$ cat config.mk
export PLATFORM = ihp-sg13g2
export DESIGN_NAME = frame_readout_ctrl
export DESIGN_NICKNAME = d
export VERILOG_FILES = /design/src/rtl/frame_readout_ctrl.sv
export SDC_FILE = /design/constraint.sdc
export NUM_CORES = 1
export LEC_CHECK = 0
export BUFFER_PORTS_ARGS = -buffer_cell sg13g2_buf_2
export CORE_MARGIN = 24
export CORE_UTILIZATION = 52
export CTS_BUF_LIST = sg13g2_buf_2
export DETAILED_ROUTE_END_ITERATION = 10
export PLACE_DENSITY_LB_ADDON = 0.15
export SLEW_MARGIN = 20
export SYNTH_ARGS = -nofsm -noshare
export SYNTH_HDL_FRONTEND = slang
export SYNTH_SLANG_ARGS = --single-unit
$ cat constraint.sdc
create_clock -name CLK -period 1.4 [get_ports CLK]
set_clock_uncertainty 0.15 [all_clocks]
set_input_delay 0 -clock CLK [delete_from_list [all_inputs] [get_ports CLK]]
set_output_delay 0 -clock CLK [all_outputs]
set_load 0.05 [all_outputs]
$ cat src/rtl/frame_readout_ctrl.sv
// Streams a decimated frame out of a single-line buffer to a UART, one or two
// bytes per pixel, under control of a one-byte command interface.
module frame_readout_ctrl #(
    parameter int H     = 752,
    parameter int V     = 480,
    parameter int PIX_W = 10
) (
    input  logic                 CLK,
    input  logic                 RST,
    input  logic                 CMD_VALID,
    input  logic [7:0]           CMD_DATA,
    input  logic                 WHOLE_LINE_READY_FLAG,
    input  logic [PIX_W-1:0]     DATA_IN,
    input  logic                 TX_IDLE,
    output logic [$clog2(V)-1:0] INTERESTING_LINE,
    output logic [$clog2(H)-1:0] READ_ADDRESS,
    output logic                 RESET_READY_FLAG,
    output logic [7:0]           TX_DATA,
    output logic                 TX_DATA_READY,
    output logic                 BUSY,
    output logic                 FRAME_DONE
);

    localparam int HW = $clog2(H);
    localparam int VW = $clog2(V);
    localparam int CW = HW + 4;
    localparam int LW = VW + 4;

    typedef enum logic [2:0] {
        S_IDLE,
        S_WAIT_LINE,
        S_FETCH,
        S_SEND_HI,
        S_SEND_LO,
        S_WAIT_TX
    } state_t;

    state_t           state;
    logic [1:0]       dec;
    logic             wide;
    logic             lo_pending;
    logic             fetch_wait;
    logic [PIX_W-1:0] pixel;

    logic [3:0]    step;
    logic [CW-1:0] col_next;
    logic [LW-1:0] line_next;
    logic          col_wrap;
    logic          frame_end;
    logic [15:0]   pix_ext;
    logic [15:0]   din_ext;
    logic [7:0]    hi_byte;
    logic [7:0]    lo_byte;
    logic          cmd_abort;
    logic          cmd_start;

    always_comb begin
        step      = 4'd1 << dec;
        col_next  = CW'(READ_ADDRESS) + CW'(step);
        line_next = LW'(INTERESTING_LINE) + LW'(step);
        col_wrap  = col_next >= CW'(H);
        frame_end = line_next >= LW'(V);
        pix_ext   = 16'(pixel);
        din_ext   = 16'(DATA_IN);
        // Shifting a zero-extended copy gives pixel[PIX_W-1:8] (0 when PIX_W=8)
        hi_byte   = wide ? 8'(pix_ext >> 8) : 8'(din_ext >> (PIX_W - 8));
        lo_byte   = pix_ext[7:0];
        cmd_abort = CMD_VALID && (CMD_DATA == 8'h00);
        cmd_start = CMD_VALID && CMD_DATA[7];
    end

    always_ff @(posedge CLK) begin
        if (RST) begin
            state            <= S_IDLE;
            dec              <= '0;
            wide             <= 1'b0;
            lo_pending       <= 1'b0;
            fetch_wait       <= 1'b0;
            pixel            <= '0;
            INTERESTING_LINE <= '0;
            READ_ADDRESS     <= '0;
            RESET_READY_FLAG <= 1'b1;
            TX_DATA          <= '0;
            TX_DATA_READY    <= 1'b0;
            BUSY             <= 1'b0;
            FRAME_DONE       <= 1'b0;
        end else begin
            TX_DATA_READY    <= 1'b0;
            FRAME_DONE       <= 1'b0;
            RESET_READY_FLAG <= 1'b0;
            if (state != S_IDLE && cmd_abort) begin
                state            <= S_IDLE;
                INTERESTING_LINE <= '0;
                READ_ADDRESS     <= '0;
                lo_pending       <= 1'b0;
                fetch_wait       <= 1'b0;
                BUSY             <= 1'b0;
                RESET_READY_FLAG <= 1'b1;
            end else begin
                case (state)
                    S_IDLE: begin
                        if (cmd_start) begin
                            dec              <= CMD_DATA[1:0];
                            wide             <= CMD_DATA[2];
                            INTERESTING_LINE <= '0;
                            READ_ADDRESS     <= '0;
                            BUSY             <= 1'b1;
                            state            <= S_WAIT_LINE;
                        end else begin
                            RESET_READY_FLAG <= 1'b1;
                        end
                    end
                    S_WAIT_LINE: begin
                        // The ready flag is stale while our clear pulse is still out
                        if (WHOLE_LINE_READY_FLAG && !RESET_READY_FLAG) begin
                            state <= S_FETCH;
                        end
                    end
                    S_FETCH: begin
                        // After a column step, give the buffer one cycle for the new address
                        if (fetch_wait) begin
                            fetch_wait <= 1'b0;
                        end else begin
                            pixel <= DATA_IN;
                            state <= S_SEND_HI;
                        end
                    end
                    S_SEND_HI: begin
                        if (TX_IDLE) begin
                            TX_DATA       <= hi_byte;
                            TX_DATA_READY <= 1'b1;
                            lo_pending    <= wide;
                            state         <= S_WAIT_TX;
                        end
                    end
                    S_SEND_LO: begin
                        if (TX_IDLE) begin
                            TX_DATA       <= lo_byte;
                            TX_DATA_READY <= 1'b1;
                            lo_pending    <= 1'b0;
                            state         <= S_WAIT_TX;
                        end
                    end
                    S_WAIT_TX: begin
                        // TX_IDLE lags our strobe by a cycle, so skip the strobe cycle
                        if (!TX_DATA_READY && TX_IDLE) begin
                            if (lo_pending) begin
                                state <= S_SEND_LO;
                            end else if (col_wrap) begin
                                READ_ADDRESS <= '0;
                                if (frame_end) begin
                                    INTERESTING_LINE <= '0;
                                    FRAME_DONE       <= 1'b1;
                                    BUSY             <= 1'b0;
                                    RESET_READY_FLAG <= 1'b1;
                                    state            <= S_IDLE;
                                end else begin
                                    INTERESTING_LINE <= line_next[VW-1:0];
                                    RESET_READY_FLAG <= 1'b1;
                                    state            <= S_WAIT_LINE;
                                end
                            end else begin
                                READ_ADDRESS <= col_next[HW-1:0];
                                fetch_wait   <= 1'b1;
                                state        <= S_FETCH;
                            end
                        end
                    end
                    default: state <= S_IDLE;
                endcase
            end
        end
    end

endmodule

==> results of run 1 <==
## path summary, 6_finish.rpt
check	from	endpoint	slack (ns)	cells past startpoint
min reg2reg	BUSY	BUSY	0.16	2
min	DATA_IN[1]	pixel[1]	0.11	4
max reg2reg	dec[0]	INTERESTING_LINE[1]	-0.10	8
max	dec[0]	INTERESTING_LINE[1]	-0.10	8
## metrics by stage
stage / cell area, um2 / power (mW) / TNS, ns / hold slack (ns)
after global placement: 6280 / 2.93 / -0.0888 / 0.0308
after CTS: 6850 / 3.43 / -0.452 / 0.0823
after global routing: 7090 / 3.71 / -4.11 / 0.0622
after detailed placement: 6280 / 2.94 / -0.927 / 0.0332
after floorplan: 5420 / 2.71 / -0.0483 / -0.0913
final: 7090 / 3.54 / -1.38 / 0.114
## cell usage in the layout, fill, tap and decap left out, drive strengths merged, types with 4 or more instances in the layout
cell type	count
nand2	23
nor4	4
a22oi	6
nand3	5
nor2	40
nand2b	9
a221oi	5
dlygate4sd3	18
a21oi	37
inv	16
nand4	5
nor3	16
and3	5
and2	7
buf	153
nor2b	27
o21ai	16
mux2	14
dfrbpq	49
or2	4
nand3b	8
a21o	6
tiehi	49
xor2	4
## worst reg2reg max path, stage delays in order (launching register included)
cell	delay (ns)
dfrbpq_2	0.21
buf_2	0.11
o21ai_1	0.15
a21oi_2	0.11
a21o_1	0.14
nor3_2	0.21
buf_2	0.14
nand3b_1	0.09
a21oi_1	0.08
## cells in the mapped netlist, drive strengths merged
| master | instances | area, um2 |
|---|---|---|
| dfrbpq | 49 | 2400 |
| nor2 | 40 | 294 |
| a21oi | 37 | 347 |
| nor2b | 27 | 245 |
| nand2 | 23 | 167 |
| buf | 16 | 174 |
| nor3 | 16 | 160 |
| o21ai | 16 | 145 |
| mux2 | 14 | 254 |
| inv | 9 | 49.0 |
| nand2b | 9 | 87.1 |
| nand3b | 8 | 102 |
| and2 | 7 | 63.5 |
| a21o | 6 | 76.2 |
| a22oi | 6 | 65.1 |
| a221oi | 5 | 72.6 |
| and3 | 5 | 63.5 |
| nand3 | 5 | 45.4 |
| nand4 | 5 | 54.4 |
| nor4 | 4 | 54.4 |
| or2 | 4 | 38.1 |
| xor2 | 4 | 58.1 |
| and4 | 1 | 14.5 |
| or3 | 1 | 12.7 |
| tiehi | 1 | 7.26 |
| xnor2 | 1 | 14.5 |
## sequential cells by signal, summed over array words and instances, names as in the netlist
| name | cells |
|---|---|
| BUSY | 1 |
| FRAME_DONE | 1 |
| INTERESTING_LINE | 9 |
| READ_ADDRESS | 10 |
| RESET_READY_FLAG | 1 |
| TX_DATA | 8 |
| TX_DATA_READY | 1 |
| dec | 2 |
| fetch_wait | 1 |
| lo_pending | 1 |
| pixel | 10 |
| state | 3 |
| wide | 1 |
## cell families (layout without fill, tap and decap cells)
family                    after synthesis  in the layout  synth area share (%)
AOI/OAI and AO/OA                      70             70                  13.9
muxes                                  14             14                  5.02
buffers and inverters                  25            187                  4.41
and+or+nand+nor                       155            155                  27.7
other                                   1             49                 0.143
xor gates and xnor gates                5              5                  1.43
DFF                                    49             49                  47.4
## timing repair
| item | 4_1_cts | 5_1_grt |
|---|---|---|
| setup buffers | 17 | 9 |
| hold buffers | 18 | 0 |
| endpoints found under the setup margin | 37 | 44 |
| endpoints found under the hold margin | 49 | 0 |
| gates resized for setup | 8 | 42 |
| pin swaps | 16 | 23 |
## layout make-up
cell class	count	area [um2]	area share, %
multi-input combinational	244	2570	36.3
sequential	49	2420	34.1
timing repair buffer	162	1580	22.3
tie	49	356	5.01
clock buffer	9	81.6	1.15
inverter	9	49.0	0.691
clock inverter	7	38.1	0.537
## layer usage
layer	global-route usage, %	part of all wire [%]
Metal5	0	0.40
Metal4	0.127	5.3
Metal3	10.5	39
Metal2	18.4	55
## report_power, final
part | total [mW] | switching [mW] | internal [mW]
Combinational | 0.985 | 0.505 | 0.480
Sequential | 2.09 | 0.0471 | 2.04
Clock | 0.466 | 0.323 | 0.143
==> out/metrics.yaml, run 1 <==
global_routing:
  grt_util_all_layers_pct: 7.01
  grt_pass1_wl_mm: 17.3
  antenna_found_initial: 0
  grt_start_max_net_pins: 9
  grt_pass1_vias: 2845
  gr-total-overflow: 0
setup_path:
  path_class: "flip-flop to flip-flop"
  crit_path_frequent_cell: "buf_2"
  slowest_delay_ns: 0.21
  cpMaxStageDelayCell: "dfrbpq_2"
  cp.arrival_ns: 1.50
  worst_setup_path_start_kind: "flip-flop"
  worstPathCellList: "buf_2, o21ai_1, a21oi_2, a21o_1, nor3_2, buf_2, nand3b_1, a21oi_1"
  cp.required_ns: 1.40
  end_kind: "flip-flop"
  critPathMaxFanout: 7
  crit_buf_inv: 2
  cpLargestDelayFamily: "compound AO/OA/AOI/OAI gates"
clocking:
  clock_sinks: 49
  ctsRootBufferMaster: "buf_2"
  h-tree-depth: 3
  worstSkewPairLatency_ns: 0.28
  cts_tree: "done"
  cts_buffers: 9
  cts.path.max_buffers: 2
  clkTransAtPathRegs_ns: 0.10
sta:
  finalMaxSlewViolations: 0
  fin_ws_ns: -0.103
  setup_viol: 22
  slew_headroom_pct: 90.6
  finalHoldViolCount: 0
  drv_fanout: 0
  worstMarginPinSlew_ns: 0.236
  rsz0062_at_grt: "yes"
  finalCriticalPeriod_ns: 1.50
  finalCritPeriodShare_pct: 107
  timing.fmax_mhz: 666
finish:
  areaGrowthSynthToFinish_pct: 40.1
  final_util_pct: 76.3
  drive_gt1_share_pct: 25.5
  stdcell_count: 529
  layout.nets: 547
  n_antenna_cell: 0
  fillerInstances: 422
drt:
  wl_mm: 11.6
  route.metal3.wl_mm: 4.55
  wl_metal4_um: 612
  drc: 0
  vias: 2913
  drt-metal2-wl_mm: 6.35
  detail_route.wl_per_cell_um: 21.9
  drt_first_iter_violations: 276
  via_per_inst: 5.51
  drtAntennaViolNets: 0
  firstDrtPassIters: 4
placement:
  port_buffers: 53
  gp_congestion: 0.489
  pre_cts_ws_ns: -0.0663
  dpl.hpwl_mm: 8.32
  dp_cells: 471
status:
  status: "complete, but fails checks"
  violations: "setup timing"
synth:
  syn_area_um2: 5060
  syn_inst: 319
  avgSynthCellArea_um2: 15.9
  ys_ff_latch: 49
  yosysUniqueCellTypes: 35
  yosys_warnings: 1
  yosysSeqAreaShare_pct: 47.4
floorplanning:
  row_count: 25
  num_tap_cells: 0
  fp.coreArea_um2: 9300
  dieArea_um2: 21500
  die_h_um: 147
  initial_core_util_pct: 54.5
  die_w_um: 147
  ioPinCount: 54
worst_hold_path:
  hold_class: "input pin to flip-flop"
run:
  maxCapViolations: 0
power_and_ir_drop:
  p_leak_nw: 182
  p_per_area_nw_per_um2: 499
  max-vdd-ir-drop_v: 0.0106
Note: power is estimated with default switching activity, not from simulation.
==> inputs of run 2 (changes only) <==
--- a/config.mk
+++ b/config.mk
@@ -11,6 +11,7 @@
 export CTS_BUF_LIST = sg13g2_buf_2
 export DETAILED_ROUTE_END_ITERATION = 10
 export PLACE_DENSITY_LB_ADDON = 0.15
+export REMOVE_ABC_BUFFERS = 1
 export SLEW_MARGIN = 20
 export SYNTH_ARGS = -nofsm -noshare
 export SYNTH_HDL_FRONTEND = slang
==> out/metrics.yaml, run 2 (synthesis gave the netlist of run 1 again) <==
setup_path:
  critPathMaxFanout: 5
  cp.arrival_ns: 1.42
  slowest_delay_ns: 0.23
  worstReg2RegStart: "state[1]"
  worstPathCellList: "nand3b_1, buf_4, nor3_2, or2_1, buf_8, nand3_1, buf_1, xor2_1, nor2_1"
  cpMaxStageDelayCell: "dfrbpq_2"
  worst_setup_path_start_kind: "flip-flop"
  cpLargestDelayFamily: "simple AND/OR/NAND/NOR gates"
  end_kind: "flip-flop"
  ff2ff_path_depth: 9
  reg2reg_to: "READ_ADDRESS[5]"
  crit_buf_inv: 3
  r2r_slack_ns: -0.03
  cp.required_ns: 1.39
  path_class: "flip-flop to flip-flop"
clocking:
  cts_tree: "done"
  clock_sinks: 49
  ctsRootBufferMaster: "buf_2"
  cts.path.max_buffers: 2
  h-tree-depth: 3
  worstSkewPairLatency_ns: 0.26
  cts_buffers: 9
  clkTransAtPathRegs_ns: 0.08
global_routing:
  grt_pass1_wl_mm: 17.4
  grt_util_all_layers_pct: 6.98
  antenna_found_initial: 0
  gr-total-overflow: 0
  grt_pass1_vias: 2892
  grt_start_max_net_pins: 9
power_and_ir_drop:
  max-vdd-ir-drop_v: 0.00636
  p_leak_nw: 184
  p_per_area_nw_per_um2: 508
  total_power_mw: 3.63
finish:
  final_util_pct: 76.9
  final_common_cell: "buf_2"
  areaGrowthSynthToFinish_pct: 41.3
  multi_input_area_um2: 2560
  stdcell_count: 523
  seq_area_um2: 2410
  final_cell_mix: "buf_2, buf_1, tiehi, dfrbpq_1, nor2_1"
  final_cell_area_um2: 7150
  n_antenna_cell: 0
  drive_gt1_share_pct: 25.2
  fillerInstances: 396
  layout.nets: 541
  reg_top3: "READ_ADDRESS x10, pixel x10, INTERESTING_LINE x9"
worst_hold_path:
  min_from: "WHOLE_LINE_READY_FLAG"
  min_path_cells: 6
  min_to: "state[0]"
  hold_class: "input pin to flip-flop"
drt:
  wl_mm: 11.2
  firstDrtPassIters: 4
  drtAntennaViolNets: 0
  drt_first_iter_violations: 111
  drc: 0
  detail_route.wl_per_cell_um: 21.5
  via_per_inst: 5.46
  vias: 2853
placement:
  placed_area_um2: 6240
  dpl.hpwl_mm: 8.45
  gp_congestion: 0.523
  dp_cells: 466
  port_buffers: 53
floorplanning:
  row_count: 25
  num_tap_cells: 0
  initial_core_util_pct: 54.5
  fp.coreArea_um2: 9300
  die_h_um: 147
  ioPinCount: 54
  dieArea_um2: 21500
  die_w_um: 147
sta:
  finalCritPeriodShare_pct: 102
  setup_viol: 6
  drv_fanout: 0
  finalMaxSlewViolations: 0
  rsz0062_at_grt: "yes"
  timing.fmax_mhz: 697
  fin_ws_ns: -0.0345
  finalCriticalPeriod_ns: 1.43
  worstMarginPinSlew_ns: 0.261
  finalHoldViolCount: 0
  slew_headroom_pct: 89.6
status:
  status: "complete, but fails checks"
  violations: "setup timing"
run:
  maxCapViolations: 0
run 2: cell count changes in the layout (fill, tap and decap cells not counted), sizes merged:
cell,delta
buf,-5
dlygate4sd3,-1
run 2: repair_timing:
item,CTS,global route
hold buffers,17,0
setup buffers,14,15
pin swaps,12,29
gates resized for setup,11,52
endpoints found under the hold margin,29,0
endpoints found under the setup margin,40,44
run 2: report_power, final:
part / total (mW) / internal, mW / switching, mW
clock: 0.452 / 0.143 / 0.309
combinational: 1.08 / 0.570 / 0.507
sequential: 2.10 / 2.05 / 0.0576
total: 3.63 / 2.76 / 0.874
run 2: worst reg2reg max path: stages (launching register included):
cell and delay, ns:
dfrbpq_2 0.23, nand3b_1 0.11, buf_4 0.11, nor3_2 0.10
or2_1 0.14, buf_8 0.10, nand3_1 0.13, buf_1 0.11
xor2_1 0.09, nor2_1 0.05
run 2: per-layer routing:
layer | track usage (%) | up-vias | wire length [um]
Metal1 | - | 1495 | -
Metal2 | 17.2 | 1271 | 6050
Metal3 | 11.1 | 87 | 4750
Metal4 | 0.255 | 0 | 426
Metal5 | 0 | - | 0
run 2: worst max path at each step:
stage	from	endpoint	slack (ns)	depth (start not counted)
2_1_floorplan	READ_ADDRESS[0]	READ_ADDRESS[7]	-0.24	6
3_3_place_gp	state[0]	INTERESTING_LINE[5]	-0.03	7
3_5_place_dp	state[0]	state[1]	-0.05	8
4_1_cts	state[1]	pixel[4]	-0.01	9
5_1_grt	state[1]	READ_ADDRESS[7]	-0.12	8
6_report	state[1]	READ_ADDRESS[5]	-0.03	9
run 2: through the flow:
step | setup TNS [ns] | hold slack (ns) | setup slack [ns]
2_1_floorplan | -5.92 | -0.0973 | -0.238
3_3_place_gp | -0.0807 | 0.0319 | -0.0327
6_report | -0.117 | 0.0415 | -0.0345
4_1_cts | -0.0209 | 0.0210 | -0.0104
3_5_place_dp | -0.794 | 0.0313 | -0.0516
5_1_grt | -2.21 | 0.0235 | -0.121
run 2: final cells by class:
type                    instances  share of cell area, %
multi-input cells             244                   35.8
clock inverters                 7                  0.533
tie cells                      49                   4.97
inverters                       9                  0.710
clock buffers                   9                   1.14
repair buffers                156                   23.1
flip-flops and latches         49                   33.7
==> inputs of run 3 (changes only) <==
--- a/config.mk
+++ b/config.mk
@@ -7,7 +7,7 @@
 export LEC_CHECK = 0
 export BUFFER_PORTS_ARGS = -buffer_cell sg13g2_buf_2
 export CORE_MARGIN = 24
-export CORE_UTILIZATION = 52
+export CORE_UTILIZATION = 50
 export CTS_BUF_LIST = sg13g2_buf_2
 export DETAILED_ROUTE_END_ITERATION = 10
 export PLACE_DENSITY_LB_ADDON = 0.15
==> out/metrics.yaml, run 3 (synthesis gave the netlist of run 1 again) <==
drt:
  wl_metal4_um: 367
  drt-metal2-wl_mm: 5.80
  wl_mm: 11.0
  drc: 0
  detail_route.wl_per_cell_um: 21.4
  route.metal3.wl_mm: 4.79
  vias: 2762
  firstDrtPassIters: 4
  drt_first_iter_violations: 202
  via_per_inst: 5.38
  drtAntennaViolNets: 0
sta:
  fin_ws_ns: -0.0156
  finalCritPeriodShare_pct: 101
  finalCriticalPeriod_ns: 1.42
  hold_ws_ns: 0.0702
  worstMarginPinSlew_ns: 0.234
  setup_viol: 3
  rsz0062_at_grt: "yes"
  timing.fmax_mhz: 706
  finalHoldViolCount: 0
  finalMaxSlewViolations: 0
  slew_headroom_pct: 90.7
  drv_fanout: 0
power_and_ir_drop:
  max-vdd-ir-drop_v: 0.00988
  p_leak_nw: 195
  p_per_area_nw_per_um2: 502
global_routing:
  antenna_found_initial: 0
  gr-total-overflow: 0
  grt_util_all_layers_pct: 6.90
  grt_start_max_net_pins: 9
  grt_pass1_wl_mm: 17.5
  grt_pass1_vias: 2835
clocking:
  cts_buffers: 9
  clkTransAtPathRegs_ns: 0.08
  h-tree-depth: 3
  clock_sinks: 49
  cts_tree: "done"
  cts.path.max_buffers: 2
  ctsRootBufferMaster: "buf_2"
  worstSkewPairLatency_ns: 0.26
floorplanning:
  row_count: 25
  initial_core_util_pct: 53.4
  dieArea_um2: 22100
  die_w_um: 149
  fp.coreArea_um2: 9480
  die_h_um: 149
  ioPinCount: 54
  num_tap_cells: 0
finish:
  stdcell_count: 513
  areaGrowthSynthToFinish_pct: 37.8
  final_common_cell: "buf_2"
  final_cell_area_um2: 6980
  n_antenna_cell: 0
  drive_gt1_share_pct: 24.0
  reg_top3: "READ_ADDRESS x10, pixel x10, INTERESTING_LINE x9"
  final_cell_mix: "buf_2, buf_1, tiehi, dfrbpq_1"
  layout.nets: 531
setup_path:
  worstPathCellList: "buf_8, o21ai_1, a21oi_2, a21o_1, nor3_2, buf_8, nand4_1, a21oi_1"
  end_kind: "flip-flop"
  worst_setup_path_start_kind: "flip-flop"
  slowest_delay_ns: 0.22
  crit_buf_inv: 2
  cp-startpoint: "dec[0]"
  cpLargestDelayFamily: "compound AO/OA/AOI/OAI gates"
  cp.arrival_ns: 1.40
  critPathMaxFanout: 8
  worstSetupEndpoint: "INTERESTING_LINE[4]"
  reg2reg_to: "INTERESTING_LINE[4]"
  r2r_slack_ns: -0.02
  cp.required_ns: 1.38
  path_class: "flip-flop to flip-flop"
  ff2ff_path_depth: 8
  cp.depth: 8
  crit_path_frequent_cell: "buf_8"
  cpMaxStageDelayCell: "dfrbpq_2"
  worstReg2RegStart: "dec[0]"
placement:
  port_buffers: 53
  placed_area_um2: 6310
  dpl.hpwl_mm: 8.53
  pre_cts_ws_ns: -0.0361
  gp_congestion: 0.498
  dp_cells: 468
worst_hold_path:
  hold_class: "input pin to flip-flop"
status:
  violations: "setup timing"
  status: "complete, but fails checks"
run:
  maxCapViolations: 0
[run 3: cell types whose count changed in the layout (fill, tap and decap cells not counted), moves of 2 or more]
cell / delta
buf_4: +3
nand2_2: -2
buf_8: -7
buf_1: -6
a21oi_2: -3
nor3_2: +2
nor3_1: -2
nand2_1: +2
a21oi_1: +3
[run 3: worst min-delay path by stage]
stage	start	end	cells after the start
2_1_floorplan	RST	TX_DATA[0]	1
3_3_place_gp	RST	TX_DATA[0]	2
3_5_place_dp	RST	TX_DATA[0]	2
4_1_cts	WHOLE_LINE_READY_FLAG	state[0]	6
5_1_grt	WHOLE_LINE_READY_FLAG	state[0]	6
6_report	WHOLE_LINE_READY_FLAG	state[0]	6
[run 3: power by group]
group / switching, mW / internal (mW)
Clock: 0.303 / 0.143
Sequential: 0.0528 / 2.05
Combinational: 0.478 / 0.475
[run 3: layer usage]
metal   track usage, %  part of all wire, %
Metal5               0                    0
Metal3            10.8                   44
Metal2            17.2                   53
Metal4           0.314                  3.3
[run 3: area by class of cell]
| class | count | area, um2 |
|---|---|---|
| clock buffers | 9 | 81.6 |
| clock inverters | 7 | 38.1 |
| fillers | 459 | 2500 |
| inverters | 9 | 49.0 |
| multi-input cells | 244 | 2550 |
| flip-flops and latches | 49 | 2410 |
| tie cells | 49 | 356 |
| repair buffers | 146 | 1490 |
[run 3: worst reg2reg max path: cells and delay by family (launching register included)]
kind	cells	stage delay, ns
buf+inv	2	0.19
flops	1	0.22
simple gates	2	0.23
compound gates	4	0.49
[run 3: what timing repair did]
action                                  4_1_cts  5_1_grt
setup buffers                                 7        5
hold endpoints to repair                     31        0
gates resized for setup                      11       30
pin swaps                                     9       27
hold buffers                                 17        0
endpoints found under the setup margin       28       43
[run 3: metrics by stage]
stage	setup TNS (ns)	total power [mW]	utilization, %
2_1_floorplan	-5.92	2.66	-
3_3_place_gp	0	2.95	66.6
3_5_place_dp	-0.222	2.97	66.6
4_1_cts	-0.0306	3.45	71.7
5_1_grt	-2.07	3.66	73.6
6_report	-0.0290	3.50	73.6
